$ cat config.mk
export PLATFORM = ihp-sg13g2
export DESIGN_NAME = multdiv_stall_ctrl_flat
export DESIGN_NICKNAME = d
export VERILOG_FILES = /design/src/rtl/multdiv_stall_ctrl_if.sv /design/src/rtl/multdiv_stall_ctrl.sv /design/src/flat_wrapper.sv
export SDC_FILE = /design/constraint.sdc
export NUM_CORES = 1
export LEC_CHECK = 0
export BUFFER_PORTS_ARGS = -buffer_cell sg13g2_buf_2
export CORE_AREA = 20 20 83 86
export CTS_BUF_LIST = sg13g2_buf_4 sg13g2_buf_8 sg13g2_buf_16
export CTS_CLUSTER_DIAMETER = 120
export DETAILED_ROUTE_END_ITERATION = 8
export DIE_AREA = 0 0 103 106
export PLACE_DENSITY = 0.59
export SLEW_MARGIN = 20
export SYNTH_ARGS = -nofsm -noshare
export SYNTH_HDL_FRONTEND = slang
export SYNTH_SLANG_ARGS = --single-unit
$ cat constraint.sdc
create_clock -name clk -period 2.8 [get_ports clk]
set_input_delay 0.56 -clock clk [delete_from_list [all_inputs] [get_ports clk]]
set_output_delay 0.56 -clock clk [all_outputs]
set_load 0.1 [all_outputs]
$ cat src/rtl/multdiv_stall_ctrl_if.sv
// Handshake bundle between the CPU fetch/PC logic and the
// HI/LO stall controller.
interface multdiv_stall_ctrl_if;
    logic [31:0] instr;
    logic        instr_valid;
    logic        kill;
    logic [2:0]  en_ctrl;
    logic        busy;
    logic        start;
    logic        done;
    logic [1:0]  op_kind;

    modport master (
        output instr, instr_valid, kill,
        input  en_ctrl, busy, start, done, op_kind
    );

    modport slave (
        input  instr, instr_valid, kill,
        output en_ctrl, busy, start, done, op_kind
    );
endinterface

$ cat src/rtl/multdiv_stall_ctrl.sv
// Stall controller for the multi-cycle HI/LO unit: freezes fetch
// and PC for MULT/DIV latency, then pulses done for one cycle.
module multdiv_stall_ctrl #(
    parameter int MULT_LAT   = 32,
    parameter int DIV_LAT    = 32,
    parameter int CNT_W      = 6,
    parameter bit ENABLE_DIV = 1'b1
) (
    input  logic clk,
    input  logic rst,
    multdiv_stall_ctrl_if.slave bus
);

    typedef enum logic [1:0] {IDLE, BUSY, DONE} state_t;

    localparam logic [CNT_W-1:0] MULT_LAST = CNT_W'(MULT_LAT - 1);
    localparam logic [CNT_W-1:0] DIV_LAST  = CNT_W'(DIV_LAT - 1);

    state_t           state_q, state_d;
    logic [CNT_W-1:0] cnt_q, cnt_d;
    logic [1:0]       op_q, op_d;
    logic             lat_sel_q, lat_sel_d;
    logic [2:0]       en_q;
    logic             busy_q, start_q, done_q;

    logic [5:0] funct;
    logic       is_mul, is_div, match, last;
    logic       unused_bits;

    assign funct  = bus.instr[5:0];
    assign is_mul = (funct == 6'h18) || (funct == 6'h19);
    assign is_div = ENABLE_DIV && ((funct == 6'h1A) || (funct == 6'h1B));
    assign match  = bus.instr_valid && (bus.instr[31:26] == 6'd0)
                    && (is_mul || is_div);
    assign last   = cnt_q == (lat_sel_q ? DIV_LAST : MULT_LAST);

    // Register-field bits are irrelevant to the stall decision.
    assign unused_bits = ^bus.instr[25:6];

    // Next-state: accept ops from IDLE or DONE, count out BUSY, kill aborts.
    always_comb begin
        state_d   = state_q;
        cnt_d     = cnt_q;
        op_d      = op_q;
        lat_sel_d = lat_sel_q;
        unique case (state_q)
            IDLE, DONE: begin
                if (match) begin
                    state_d   = BUSY;
                    cnt_d     = '0;
                    op_d      = funct[1:0];
                    lat_sel_d = funct[1];
                end else begin
                    state_d = IDLE;
                end
            end
            BUSY: begin
                if (bus.kill) begin
                    state_d = IDLE;
                    cnt_d   = '0;
                end else if (last) begin
                    state_d = DONE;
                end else begin
                    cnt_d = cnt_q + CNT_W'(1);
                end
            end
            default: state_d = IDLE;
        endcase
    end

    // FSM state plus outputs registered from the next state.
    always_ff @(posedge clk) begin
        if (rst) begin
            state_q   <= IDLE;
            cnt_q     <= '0;
            op_q      <= 2'b00;
            lat_sel_q <= 1'b0;
            en_q      <= 3'b101;
            busy_q    <= 1'b0;
            start_q   <= 1'b0;
            done_q    <= 1'b0;
        end else begin
            state_q   <= state_d;
            cnt_q     <= cnt_d;
            op_q      <= op_d;
            lat_sel_q <= lat_sel_d;
            en_q      <= (state_d == BUSY) ? 3'b000 : 3'b101;
            busy_q    <= (state_d == BUSY);
            start_q   <= (state_d == BUSY) && (cnt_d == '0);
            done_q    <= (state_d == DONE);
        end
    end

    assign bus.en_ctrl = en_q;
    assign bus.busy    = busy_q;
    assign bus.start   = start_q;
    assign bus.done    = done_q;
    assign bus.op_kind = op_q;

endmodule

$ cat src/flat_wrapper.sv
// flat-port wrapper written by rule: the top's interface ports become plain ports
module multdiv_stall_ctrl_flat 
#(
    parameter int MULT_LAT   = 32,
    parameter int DIV_LAT    = 32,
    parameter int CNT_W      = 6,
    parameter bit ENABLE_DIV = 1'b1
)
  (clk, rst, bus_instr, bus_instr_valid, bus_kill, bus_en_ctrl, bus_busy, bus_start, bus_done, bus_op_kind);
  multdiv_stall_ctrl_if bus_i ();
  input  logic clk;
  input  logic rst;
  input wire logic [$bits(bus_i.instr)-1:0] bus_instr;
  input wire logic [$bits(bus_i.instr_valid)-1:0] bus_instr_valid;
  input wire logic [$bits(bus_i.kill)-1:0] bus_kill;
  output wire logic [$bits(bus_i.en_ctrl)-1:0] bus_en_ctrl;
  output wire logic [$bits(bus_i.busy)-1:0] bus_busy;
  output wire logic [$bits(bus_i.start)-1:0] bus_start;
  output wire logic [$bits(bus_i.done)-1:0] bus_done;
  output wire logic [$bits(bus_i.op_kind)-1:0] bus_op_kind;
  assign bus_i.instr = bus_instr;
  assign bus_i.instr_valid = bus_instr_valid;
  assign bus_i.kill = bus_kill;
  assign bus_en_ctrl = bus_i.en_ctrl;
  assign bus_busy = bus_i.busy;
  assign bus_start = bus_i.start;
  assign bus_done = bus_i.done;
  assign bus_op_kind = bus_i.op_kind;
  multdiv_stall_ctrl #(.MULT_LAT(MULT_LAT), .DIV_LAT(DIV_LAT), .CNT_W(CNT_W), .ENABLE_DIV(ENABLE_DIV)) u_core (.clk(clk), .rst(rst), .bus(bus_i));
endmodule
$ cat ihp-sg13g2_excerpts/config.mk
# From ihp-sg13g2/config.mk (excerpt)
# A value set with ?= is a default, which the design's own settings replace.
export DONT_USE_CELLS += \
sg13g2_lgcp_1 \
sg13g2_sighold \
sg13g2_slgcp_1 \
sg13g2_dfrbp_2
export MIN_ROUTING_LAYER    ?= Metal2
export MAX_ROUTING_LAYER    ?= Metal5
$ cat ihp-sg13g2_excerpts/tech.lef
# From ihp-sg13g2/lef/sg13g2_tech.lef (excerpt)
LAYER Metal1
  TYPE ROUTING ;
  DIRECTION HORIZONTAL ;
  PITCH 0.42 ;
  WIDTH 0.16 ;
END Metal1
LAYER Metal2
  TYPE ROUTING ;
  DIRECTION VERTICAL ;
  PITCH 0.48 ;
  WIDTH 0.20 ;
END Metal2
LAYER Metal3
  TYPE ROUTING ;
  DIRECTION HORIZONTAL ;
  PITCH 0.42 ;
  WIDTH 0.20 ;
END Metal3
LAYER Metal4
  TYPE ROUTING ;
  DIRECTION VERTICAL ;
  PITCH 0.48 ;
  WIDTH 0.20 ;
END Metal4
LAYER Metal5
  TYPE ROUTING ;
  DIRECTION HORIZONTAL ;
  PITCH 0.42 ;
  WIDTH 0.20 ;
END Metal5
# From ihp-sg13g2/lef/sg13g2_stdcell.lef (excerpt)
SITE CoreSite
  CLASS CORE ;
  SIZE 0.48 BY 3.78 ;
END CoreSite
$ cat ihp-sg13g2_excerpts/setRC.tcl
# From ihp-sg13g2/setRC.tcl (excerpt)
# Resistance in kohm and capacitance in pF, per um of wire. Final timing uses extracted values instead.
set_layer_rc -layer Metal2 -resistance 2.53519E-03 -capacitance 1.69121E-04
set_layer_rc -layer Metal3 -resistance 1.54329E-03 -capacitance 1.82832E-04
set_layer_rc -layer Metal4 -resistance 6.31424E-04 -capacitance 1.66454E-04
set_layer_rc -layer Metal5 -resistance 6.84051E-04 -capacitance 8.57431E-05
set_wire_rc -signal -resistance 2.07259E-03 -capacitance 1.73072E-04
set_wire_rc -clock -resistance 2.48603E-03 -capacitance 1.44812E-04
$ cat ihp-sg13g2_excerpts/cells.lib
/* Parts of the Liberty data used for synthesis and timing (excerpt, values as in the source). It
   holds, for a selection of cell families, the type with the most total area after synthesis of the
   first run. It also covers part of the worst setup path after layout of the first run. Delay
   tables are given for some arcs of that path. Where several tables fit an arc's edges, the slowest
   sets its delay; tables that set no delay on this path are left out. The other tables are samples,
   cut to their first index points. Other cells, attributes and tables are omitted. */
/* ihp-sg13g2/lib/sg13g2_stdcell_typ_1p20V_25C.lib */
library (sg13g2_stdcell_typ_1p20V_25C) {
  delay_model : table_lookup;
  capacitive_load_unit (1,pf);
  leakage_power_unit : "1pW";
  time_unit : "1ns";
  voltage_unit : "1V";
  nom_temperature : 25;
  nom_voltage : 1.2;
  operating_conditions (sg13g2_stdcell_typ_1p20V_25C) {
    process : 1;
    temperature : 25;
    voltage : 1.2;
  }
  power_lut_template (POWER_7x7ds1) {
    variable_1 : input_transition_time;
    variable_2 : total_output_net_capacitance;
  }
  lu_table_template (TIMING_DELAY_7x7ds1) {
    variable_1 : input_net_transition;
    variable_2 : total_output_net_capacitance;
  }
  power_lut_template (passive_POWER_7x1ds1) {
    variable_1 : input_transition_time;
  }
  cell (sg13g2_a21oi_1) {
    area : 9.072;
    cell_leakage_power : 114.477;
    pin (Y) {
      direction : "output";
      function : "!((A1*A2)+B1)";
      max_capacitance : 0.3;
    }
    pin (A1) {
      direction : "input";
      capacitance : 0.00301392;
    }
    pin (A2) {
      direction : "input";
      capacitance : 0.00304949;
    }
    pin (B1) {
      direction : "input";
      capacitance : 0.00287829;
    }
  }
  cell (sg13g2_a221oi_1) {
    area : 14.5152;
    pin (Y) {
      direction : "output";
      function : "!((A1*A2)+(B1*B2)+C1)";
      max_capacitance : 0.3;
      timing () {
        related_pin : "A1";
        timing_sense : negative_unate;
        timing_type : combinational;
        when : "(A2 * !B1 * !B2 * !C1)";
        cell_fall (TIMING_DELAY_7x7ds1) {
          index_1 ("0.0186, 0.0966, 0.174, 0.3294, 0.6408, 1.263, 2.5074");
          index_2 ("0.001, 0.0234, 0.039, 0.0648, 0.108, 0.18, 0.3");
          values ( \
            "0.0513112, 0.151401, 0.216943, 0.323935, 0.502083, 0.797444, 1.28912", \
            "0.0874307, 0.193523, 0.25923, 0.36619, 0.54412, 0.839857, 1.33134", \
            "0.111719, 0.232021, 0.300224, 0.408135, 0.586031, 0.881494, 1.37388", \
            "0.147314, 0.294523, 0.372509, 0.488092, 0.669152, 0.964636, 1.45568", \
            "0.197578, 0.389442, 0.485829, 0.623048, 0.824796, 1.13196, 1.62447", \
            "0.264848, 0.524419, 0.650969, 0.827479, 1.07415, 1.42764, 1.95458", \
            "0.351872, 0.70733, 0.880998, 1.11602, 1.44133, 1.88687, 2.51316" \
          );
        }
      }
    }
    pin (A1) {
      direction : "input";
      capacitance : 0.00296655;
    }
    pin (A2) {
      direction : "input";
      capacitance : 0.00300247;
    }
    pin (B1) {
      direction : "input";
      capacitance : 0.00292453;
    }
    pin (B2) {
      direction : "input";
      capacitance : 0.00302059;
    }
    pin (C1) {
      direction : "input";
      capacitance : 0.0028559;
    }
  }
  cell (sg13g2_buf_2) {
    area : 9.072;
    pin (X) {
      direction : "output";
      function : "A";
      max_capacitance : 0.6;
      timing () {
        related_pin : "A";
        timing_sense : positive_unate;
        timing_type : combinational;
        cell_rise (TIMING_DELAY_7x7ds1) {
          index_1 ("0.0186, 0.0966, 0.174, 0.3294, 0.6408, 1.263, 2.5074");
          index_2 ("0.001, 0.0468, 0.078, 0.1296, 0.216, 0.36, 0.6");
          values ( \
            "0.0560683, 0.126202, 0.169967, 0.241918, 0.362315, 0.562233, 0.895548", \
            "0.0935084, 0.164723, 0.20844, 0.280341, 0.400506, 0.601202, 0.934418", \
            "0.117733, 0.190429, 0.234213, 0.306203, 0.42641, 0.626761, 0.960431", \
            "0.152792, 0.229717, 0.272788, 0.344359, 0.46425, 0.664215, 0.997503", \
            "0.200937, 0.287749, 0.330368, 0.401223, 0.520785, 0.719891, 1.05289", \
            "0.26609, 0.368462, 0.411913, 0.48229, 0.601108, 0.800279, 1.13212", \
            "0.354724, 0.48041, 0.528316, 0.600564, 0.719995, 0.917843, 1.24889" \
          );
        }
      }
    }
    pin (A) {
      direction : "input";
      capacitance : 0.00261926;
    }
  }
  cell (sg13g2_dfrbpq_1) {
    area : 48.9888;
    cell_leakage_power : 510.516;
    pin (Q) {
      direction : "output";
      function : "IQ";
      max_capacitance : 0.3;
    }
    pin (CLK) {
      direction : "input";
      capacitance : 0.00276968;
      internal_power () {
        rise_power (passive_POWER_7x1ds1) {
          index_1 ("0.0186, 0.0966, 0.174");
          values ( \
            "0.0110468, 0.0106605, 0.0106869" \
          );
        }
      }
    }
    pin (D) {
      direction : "input";
      capacitance : 0.00141962;
    }
    pin (RESET_B) {
      direction : "input";
      capacitance : 0.00508666;
    }
    ff (IQ,IQN) {
      clear : "RESET_B'";
      clocked_on : "CLK";
      next_state : "D";
    }
  }
  cell (sg13g2_o21ai_1) {
    area : 9.072;
    cell_leakage_power : 126.64;
    pin (Y) {
      direction : "output";
      function : "!((A1+A2)*B1)";
      max_capacitance : 0.3;
      internal_power () {
        related_pin : "B1";
        rise_power (POWER_7x7ds1) {
          index_1 ("0.0186, 0.0966, 0.174");
          index_2 ("0.001, 0.0234");
          values ( \
            "0.00172614, 0.00224959", \
            "0.00156982, 0.00200902", \
            "0.00172095, 0.00186158" \
          );
        }
      }
    }
    pin (A1) {
      direction : "input";
      capacitance : 0.00337155;
    }
    pin (A2) {
      direction : "input";
      capacitance : 0.0033406;
    }
    pin (B1) {
      direction : "input";
      capacitance : 0.00320963;
    }
  }
}
# == Use of the excerpt's cells after synthesis of the first run ==
# synth_cell_usage
cell,n,total_area_um2
dfrbpq_1,12,587.9
o21ai_1,12,108.9
a21oi_1,7,63.5
a221oi_1,2,29.0
other types (20),42,424.5
all cells,75,1213.8

# == Cell delays on the worst setup path of the routed design of the first run ==
# Loads are pin plus wire capacitance. Wire resistance can move a delay away from a plain table lookup.
# layout_launch
path_type,input-to-reg
port_arrival_ns,0.5600
# layout_arcs
cell,pins,edge_in_out,wire_delay_in_ns,input_transition_ns,fanout,load_cap_pF,cell_delay_ns
buf_2,A->X,rise->rise,0.0001,0.0001,1,0.0058,0.0545
nor2b_2,B_N->Y,rise->rise,0.0001,0.0228,2,0.0078,0.1006
nand4_1,D->Y,rise->fall,0.0000,0.0493,3,0.0130,0.1887
o21ai_1,A1->Y,fall->rise,0.0001,0.1722,6,0.0299,0.3278
a221oi_1,A1->Y,rise->fall,0.0003,0.3201,1,0.0045,0.1680
# layout_capture
arrival_time_ns,1.4002
required_ns,2.8203
setup_slack_ns,1.4202

==> impl_metrics.toml, run 1 <==
[layout]
diodes = 0
multi_input_area_um2 = 550
final_common_cell = "buf_2"
seqCellArea_um2 = 588
area_growth_syn_to_layout_pct = 24.7
drive_above_1_share_pct = 26.4
final_cell_mix = "buf_2, o21ai_1, dfrbpq_1, tiehi"
fin_nets = 148
fin_util_pct = 40.1
fillCellCount = 251

[route]
wl_per_cell_um = 22.0
ant_nets = 0
drcViolationCount = 0
viasPerCell = 5.66
wl_metal3_um = 873
wl_metal4_um = 16
vias = 623
wirelength_um = 2420
drtIter0Drc = 36
dr.pass1.iters = 4
drt-metal2-wl_um = 1530

[sta]
finalWorstSetupSlack_ns = 1.42
hold_ws_ns = 0.317
setup_tns_ns = 0
setup_viol = 0
fin_crit_sh_pct = 49.3
fmax_ghz = 0.725
tightestPinTransition_ns = 0.349
finalCriticalPeriod_ns = 1.38
skew_ns = 0.00124
drv_fanout = 0
slew_violations = 0
slew_headroom_pct = 86.1
hold_viol = 0
rsz0062_at_grt = "no"

[floorplanning]
die_h_um = 106
fp-row-count = 16
taps = 0
dieArea_um2 = 10900
ioPinCount = 44
initial_core_util_pct = 32.2
core_um2 = 3770
die_w_um = 103

[critical_path]
crit_chain = "buf_2 > nor2b_2 > nand4_1 > o21ai_1 > a221oi_1"
worstPathRequired_ns = 2.82
r2r_slack_ns = 1.72
reg2reg_depth = 5
cp-end-kind = "flop"
startpoint = "bus_instr_valid"
crit_path_start_kind = "input pin"
r2r_end = "u_core.cnt_q[3]"
cp_max_fo = 6
slowest_stage = "o21ai_1"
crit_path_end = "u_core.cnt_q[4]"
max_stage_delay_ns = 0.33
path_class = "input pin to flop"
r2r-start = "u_core.state_q[0]"
worstPathArrival_ns = 1.40

[global_routing]
overflow = 0
grt_antenna_before_repair = 0
grt_pass1_wl_um = 3780
grt_start_max_net_pins = 9
grt_pass1_vias = 616
track_usage_pct = 3.20

[logic_synthesis]
synth_warnings = 1
netlist_instances = 75
yosysTopAreaCellShare_pct = 48.4
postSynthAreaPerCell_um2 = 16.2
syn_area_um2 = 1210
yosys-top-cells-area = "dfrbpq_1, o21ai_1, a21oi_1"
ys_ff_latch = 12
ys_types = 24
seq_area_frac_synth_pct = 48.4
yosys.area.top_type = "dfrbpq_1"

[clock_network]
cts.sinks = 12
clock_latency_ns = 0.17
ctsLongestPathBuffers = 2
path_clk_slew_ns = 0.04
cts_tree = "done"
cts_setup_buffers = 0
root_buffer = "buf_4"
htreeDepth = 1
ctsHoldBuffers = 0
cts_resized = 0
numCtsBuffers = 3

[pwr]
leakage_nw = 145
ir_drop_uv = 1360
p_total_uw = 320
power_density_nw_per_um2 = 212

[placed_design]
io_buffer_count = 22
gp_congestion = 0.463
dp_hpwl_um = 2020
pre_cts_ws_ns = 1.23

[job]
cap_viol_max_count = 0

[status]
status = "complete, no violations"

[hold_path]
min_path_type = "flop to flop"
==> cell type report <==
type                    count  area share (%)
tie cells                  13            6.24
flip-flops and latches     12            38.8
inverters                   3            1.08
multi-input cells          54            36.3
repair buffers             25            14.6
clock buffers               3            2.88
==> Yosys cell counts <==
cell	n
inv_1	3
a221oi_1	2
nor2_2	1
and3_1	1
nand3b_1	2
a21o_1	1
nor3_1	1
buf_8	1
tielo	1
nor2b_2	3
tiehi	1
nand2_1	3
and4_1	2
nor4_1	2
nand3_1	3
nand2b_1	7
nand4_1	4
a22oi_1	1
buf_1	3
a21oi_1	7
nor2_1	1
o21ai_1	12
or4_1	1
dfrbpq_1	12
==> layer usage <==
| layer | part of all wire [%] | up-vias | track usage (%) |
|---|---|---|---|
| Metal5 | 0 | - | 0 |
| Metal4 | 0.66 | 0 | 0 |
| Metal3 | 36 | 8 | 4.18 |
| Metal2 | 63 | 277 | 9.43 |
| Metal1 | - | 338 | - |
==> state kept, by name, summed over array words and instances (netlist names) <==
register and cells:
u_core.cnt_q 6, u_core.state_q 2, u_core.bus.start 1, u_core.bus.en_ctrl 1, u_core.bus.op_kind 2
==> critical path: cells and delay by family <==
family / cells / cell delay, ns
AO/OA/AOI/OAI: 2 / 0.50
AND/OR/NAND/NOR: 2 / 0.29
buffers and inverters: 1 / 0.05
==> cell families after synthesis <==
logic type / after synthesis / synth area share [%]
AOI/OAI and AO/OA: 23 / 18.5
and+or+nand+nor: 31 / 26.8
other: 2 / 1.20
DFF: 12 / 48.4
buffers and inverters: 7 / 5.08
==> how the worst min path moves through the flow <==
| stage | to | from | slack (ns) | depth (start not counted) |
|---|---|---|---|---|
| final | u_core.cnt_q[5] | u_core.cnt_q[5] | 0.32 | 2 |
| after global routing | u_core.cnt_q[5] | u_core.cnt_q[5] | 0.34 | 2 |
| after CTS | u_core.cnt_q[5] | u_core.cnt_q[5] | 0.31 | 2 |
| after detailed placement | u_core.cnt_q[5] | u_core.cnt_q[5] | 0.30 | 2 |
| after global placement | u_core.cnt_q[5] | u_core.cnt_q[5] | 0.29 | 2 |
| after floorplan | u_core.cnt_q[5] | u_core.cnt_q[5] | 0.27 | 2 |
==> power breakdown <==
part	internal, mW	switching [mW]	total (mW)
registers	0.229	0.00000999	0.229
logic	0.00871	0.00973	0.0185
clock network	0.0394	0.0333	0.0728
==> through the flow <==
| stage | cell area (um2) | instances |
|---|---|---|
| floorplan | 1290 | 86 |
| global placement | 1470 | 107 |
| detailed placement | 1470 | 107 |
| CTS | 1510 | 110 |
| global route | 1510 | 110 |
| finish | 1510 | 110 |
No activity file was read; power rests on OpenSTA's default activity.
==> run 2: changes to the inputs <==
Settings changed: PLACE_DENSITY 0.59 to 0.62.
Clock period 2.8 ns to 1.2 ns, I/O delays scaled along.
==> impl_metrics.toml, run 2 (synthesized netlist as in run 1, its figures left out) <==
[route]
drcViolationCount = 0
viasPerCell = 5.76
ant_nets = 0
drtIter0Drc = 36
vias = 651
dr.pass1.iters = 4
wirelength_um = 2530
wl_per_cell_um = 22.4

[critical_path]
r2r_end = "u_core.cnt_q[0]"
cp-end-kind = "flop"
r2r-start = "u_core.cnt_q[1]"
slowest_stage = "dfrbpq_1"
cp_max_fo = 7
worstPathArrival_ns = 1.04
crit_chain = "nand4_1 > buf_1 > o21ai_1 > nand3b_1 > o21ai_1"
crit_path_end = "u_core.cnt_q[0]"
cpMostUsedCell = "o21ai_1"
crit_path_start_kind = "flop"
worstPathRequired_ns = 1.25
reg2reg_depth = 5
path_class = "flop to flop"
max_stage_delay_ns = 0.26
startpoint = "u_core.cnt_q[1]"
r2r_slack_ns = 0.21

[sta]
hold_ws_ns = 0.223
slew_headroom_pct = 90.1
hold_viol = 0
setup_viol = 0
fmax_ghz = 1.01
tightestPinTransition_ns = 0.249
skew_ns = 0.00487
slew_violations = 0
drv_fanout = 0
setup_tns_ns = 0
finalCriticalPeriod_ns = 0.994
fin_crit_sh_pct = 82.8
rsz0062_at_grt = "no"

[global_routing]
track_usage_pct = 3.42
grt_antenna_before_repair = 0
grt_pass1_vias = 630
grt_pass1_wl_um = 3900
overflow = 0
grt_start_max_net_pins = 9

[status]
status = "complete, no violations"

[layout]
stdcell_count = 113
final_cell_mix = "buf_2, o21ai_1, tiehi"
top_register = "u_core.cnt_q"
fillCellCount = 255
diodes = 0
finalInstanceArea_um2 = 1530
multi_input_area_um2 = 550
largest_reg_flops = 6
drive_above_1_share_pct = 26.5
seqCellArea_um2 = 590
fin_nets = 150
fin_util_pct = 40.7
area_growth_syn_to_layout_pct = 26.5
final_common_cell = "buf_2"

[placed_design]
io_buffer_count = 22
gp_congestion = 0.460
postPlaceCellArea_um2 = 1490
dp.cells = 109
dp_hpwl_um = 2080

[clock_network]
cts_setup_buffers = 0
ctsLongestPathBuffers = 2
clock_latency_ns = 0.18
htreeDepth = 1
cts.sinks = 12
cts_resized = 0
cts_tree = "done"
root_buffer = "buf_4"
numCtsBuffers = 3
path_clk_slew_ns = 0.05
ctsHoldBuffers = 0

[floorplanning]
initial_core_util_pct = 32.2
fp-row-count = 16
ioPinCount = 44
die_h_um = 106
die_w_um = 103
core_um2 = 3770
dieArea_um2 = 10900
taps = 0

[job]
cap_viol_max_count = 0

[hold_path]
min_path_type = "input pin to flop"

[pwr]
ir_drop_uv = 3520
power_density_nw_per_um2 = 494
leakage_nw = 142
-- run 2: cell types whose count changed in the layout (fill, tap and decap cells not counted), sizes merged --
cell  previous run  this run
buf             28        30
inv              3         4
-- run 2: critical path, delay by kind of cell, from the launching register on --
family | cells | cell delay (ns)
simple gates | 2 | 0.27
buf+inv | 1 | 0.15
flops | 1 | 0.26
compound gates | 2 | 0.19
-- run 2: worst min path at each step --
| stage | startpoint | to | cells after the start | slack (ns) |
|---|---|---|---|---|
| finish | rst | u_core.cnt_q[3] | 2 | 0.22 |
| floorplan | u_core.cnt_q[5] | u_core.cnt_q[5] | 2 | 0.27 |
| global placement | u_core.cnt_q[5] | u_core.cnt_q[5] | 2 | 0.29 |
| global route | rst | u_core.cnt_q[3] | 2 | 0.23 |
| CTS | rst | u_core.cnt_q[3] | 2 | 0.22 |
| detailed placement | u_core.cnt_q[5] | u_core.cnt_q[5] | 2 | 0.29 |
-- run 2: through the flow --
step	power, mW	setup slack, ns
floorplan	0.564	0.0526
global placement	0.583	0.0670
detailed placement	0.583	0.0635
CTS	0.761	0.199
global route	0.780	0.0959
finish	0.758	0.206
-- run 2: area by class of cell --
type	instances	share of cell area, %
tie	13	6.15
sequential	12	38.4
timing repair buffer	27	15.4
clock buffer	3	2.84
clock inverter	1	0.355
multi-input combinational	54	35.8
inverter	3	1.06
-- run 2: where the power goes --
| part | switching [mW] | internal (mW) |
|---|---|---|
| clock | 0.0860 | 0.0946 |
| combinational | 0.0222 | 0.0203 |
| sequential | 0.0000236 | 0.535 |
| total | 0.108 | 0.649 |
-- run 2: routing by layer --
layer   vias to the layer above  GRT usage (%)  wire, um
Metal5                        -              0         0
Metal4                        0              0        70
Metal3                       20           4.15       888
Metal2                      287           10.5      1570
Metal1                      344              -         -
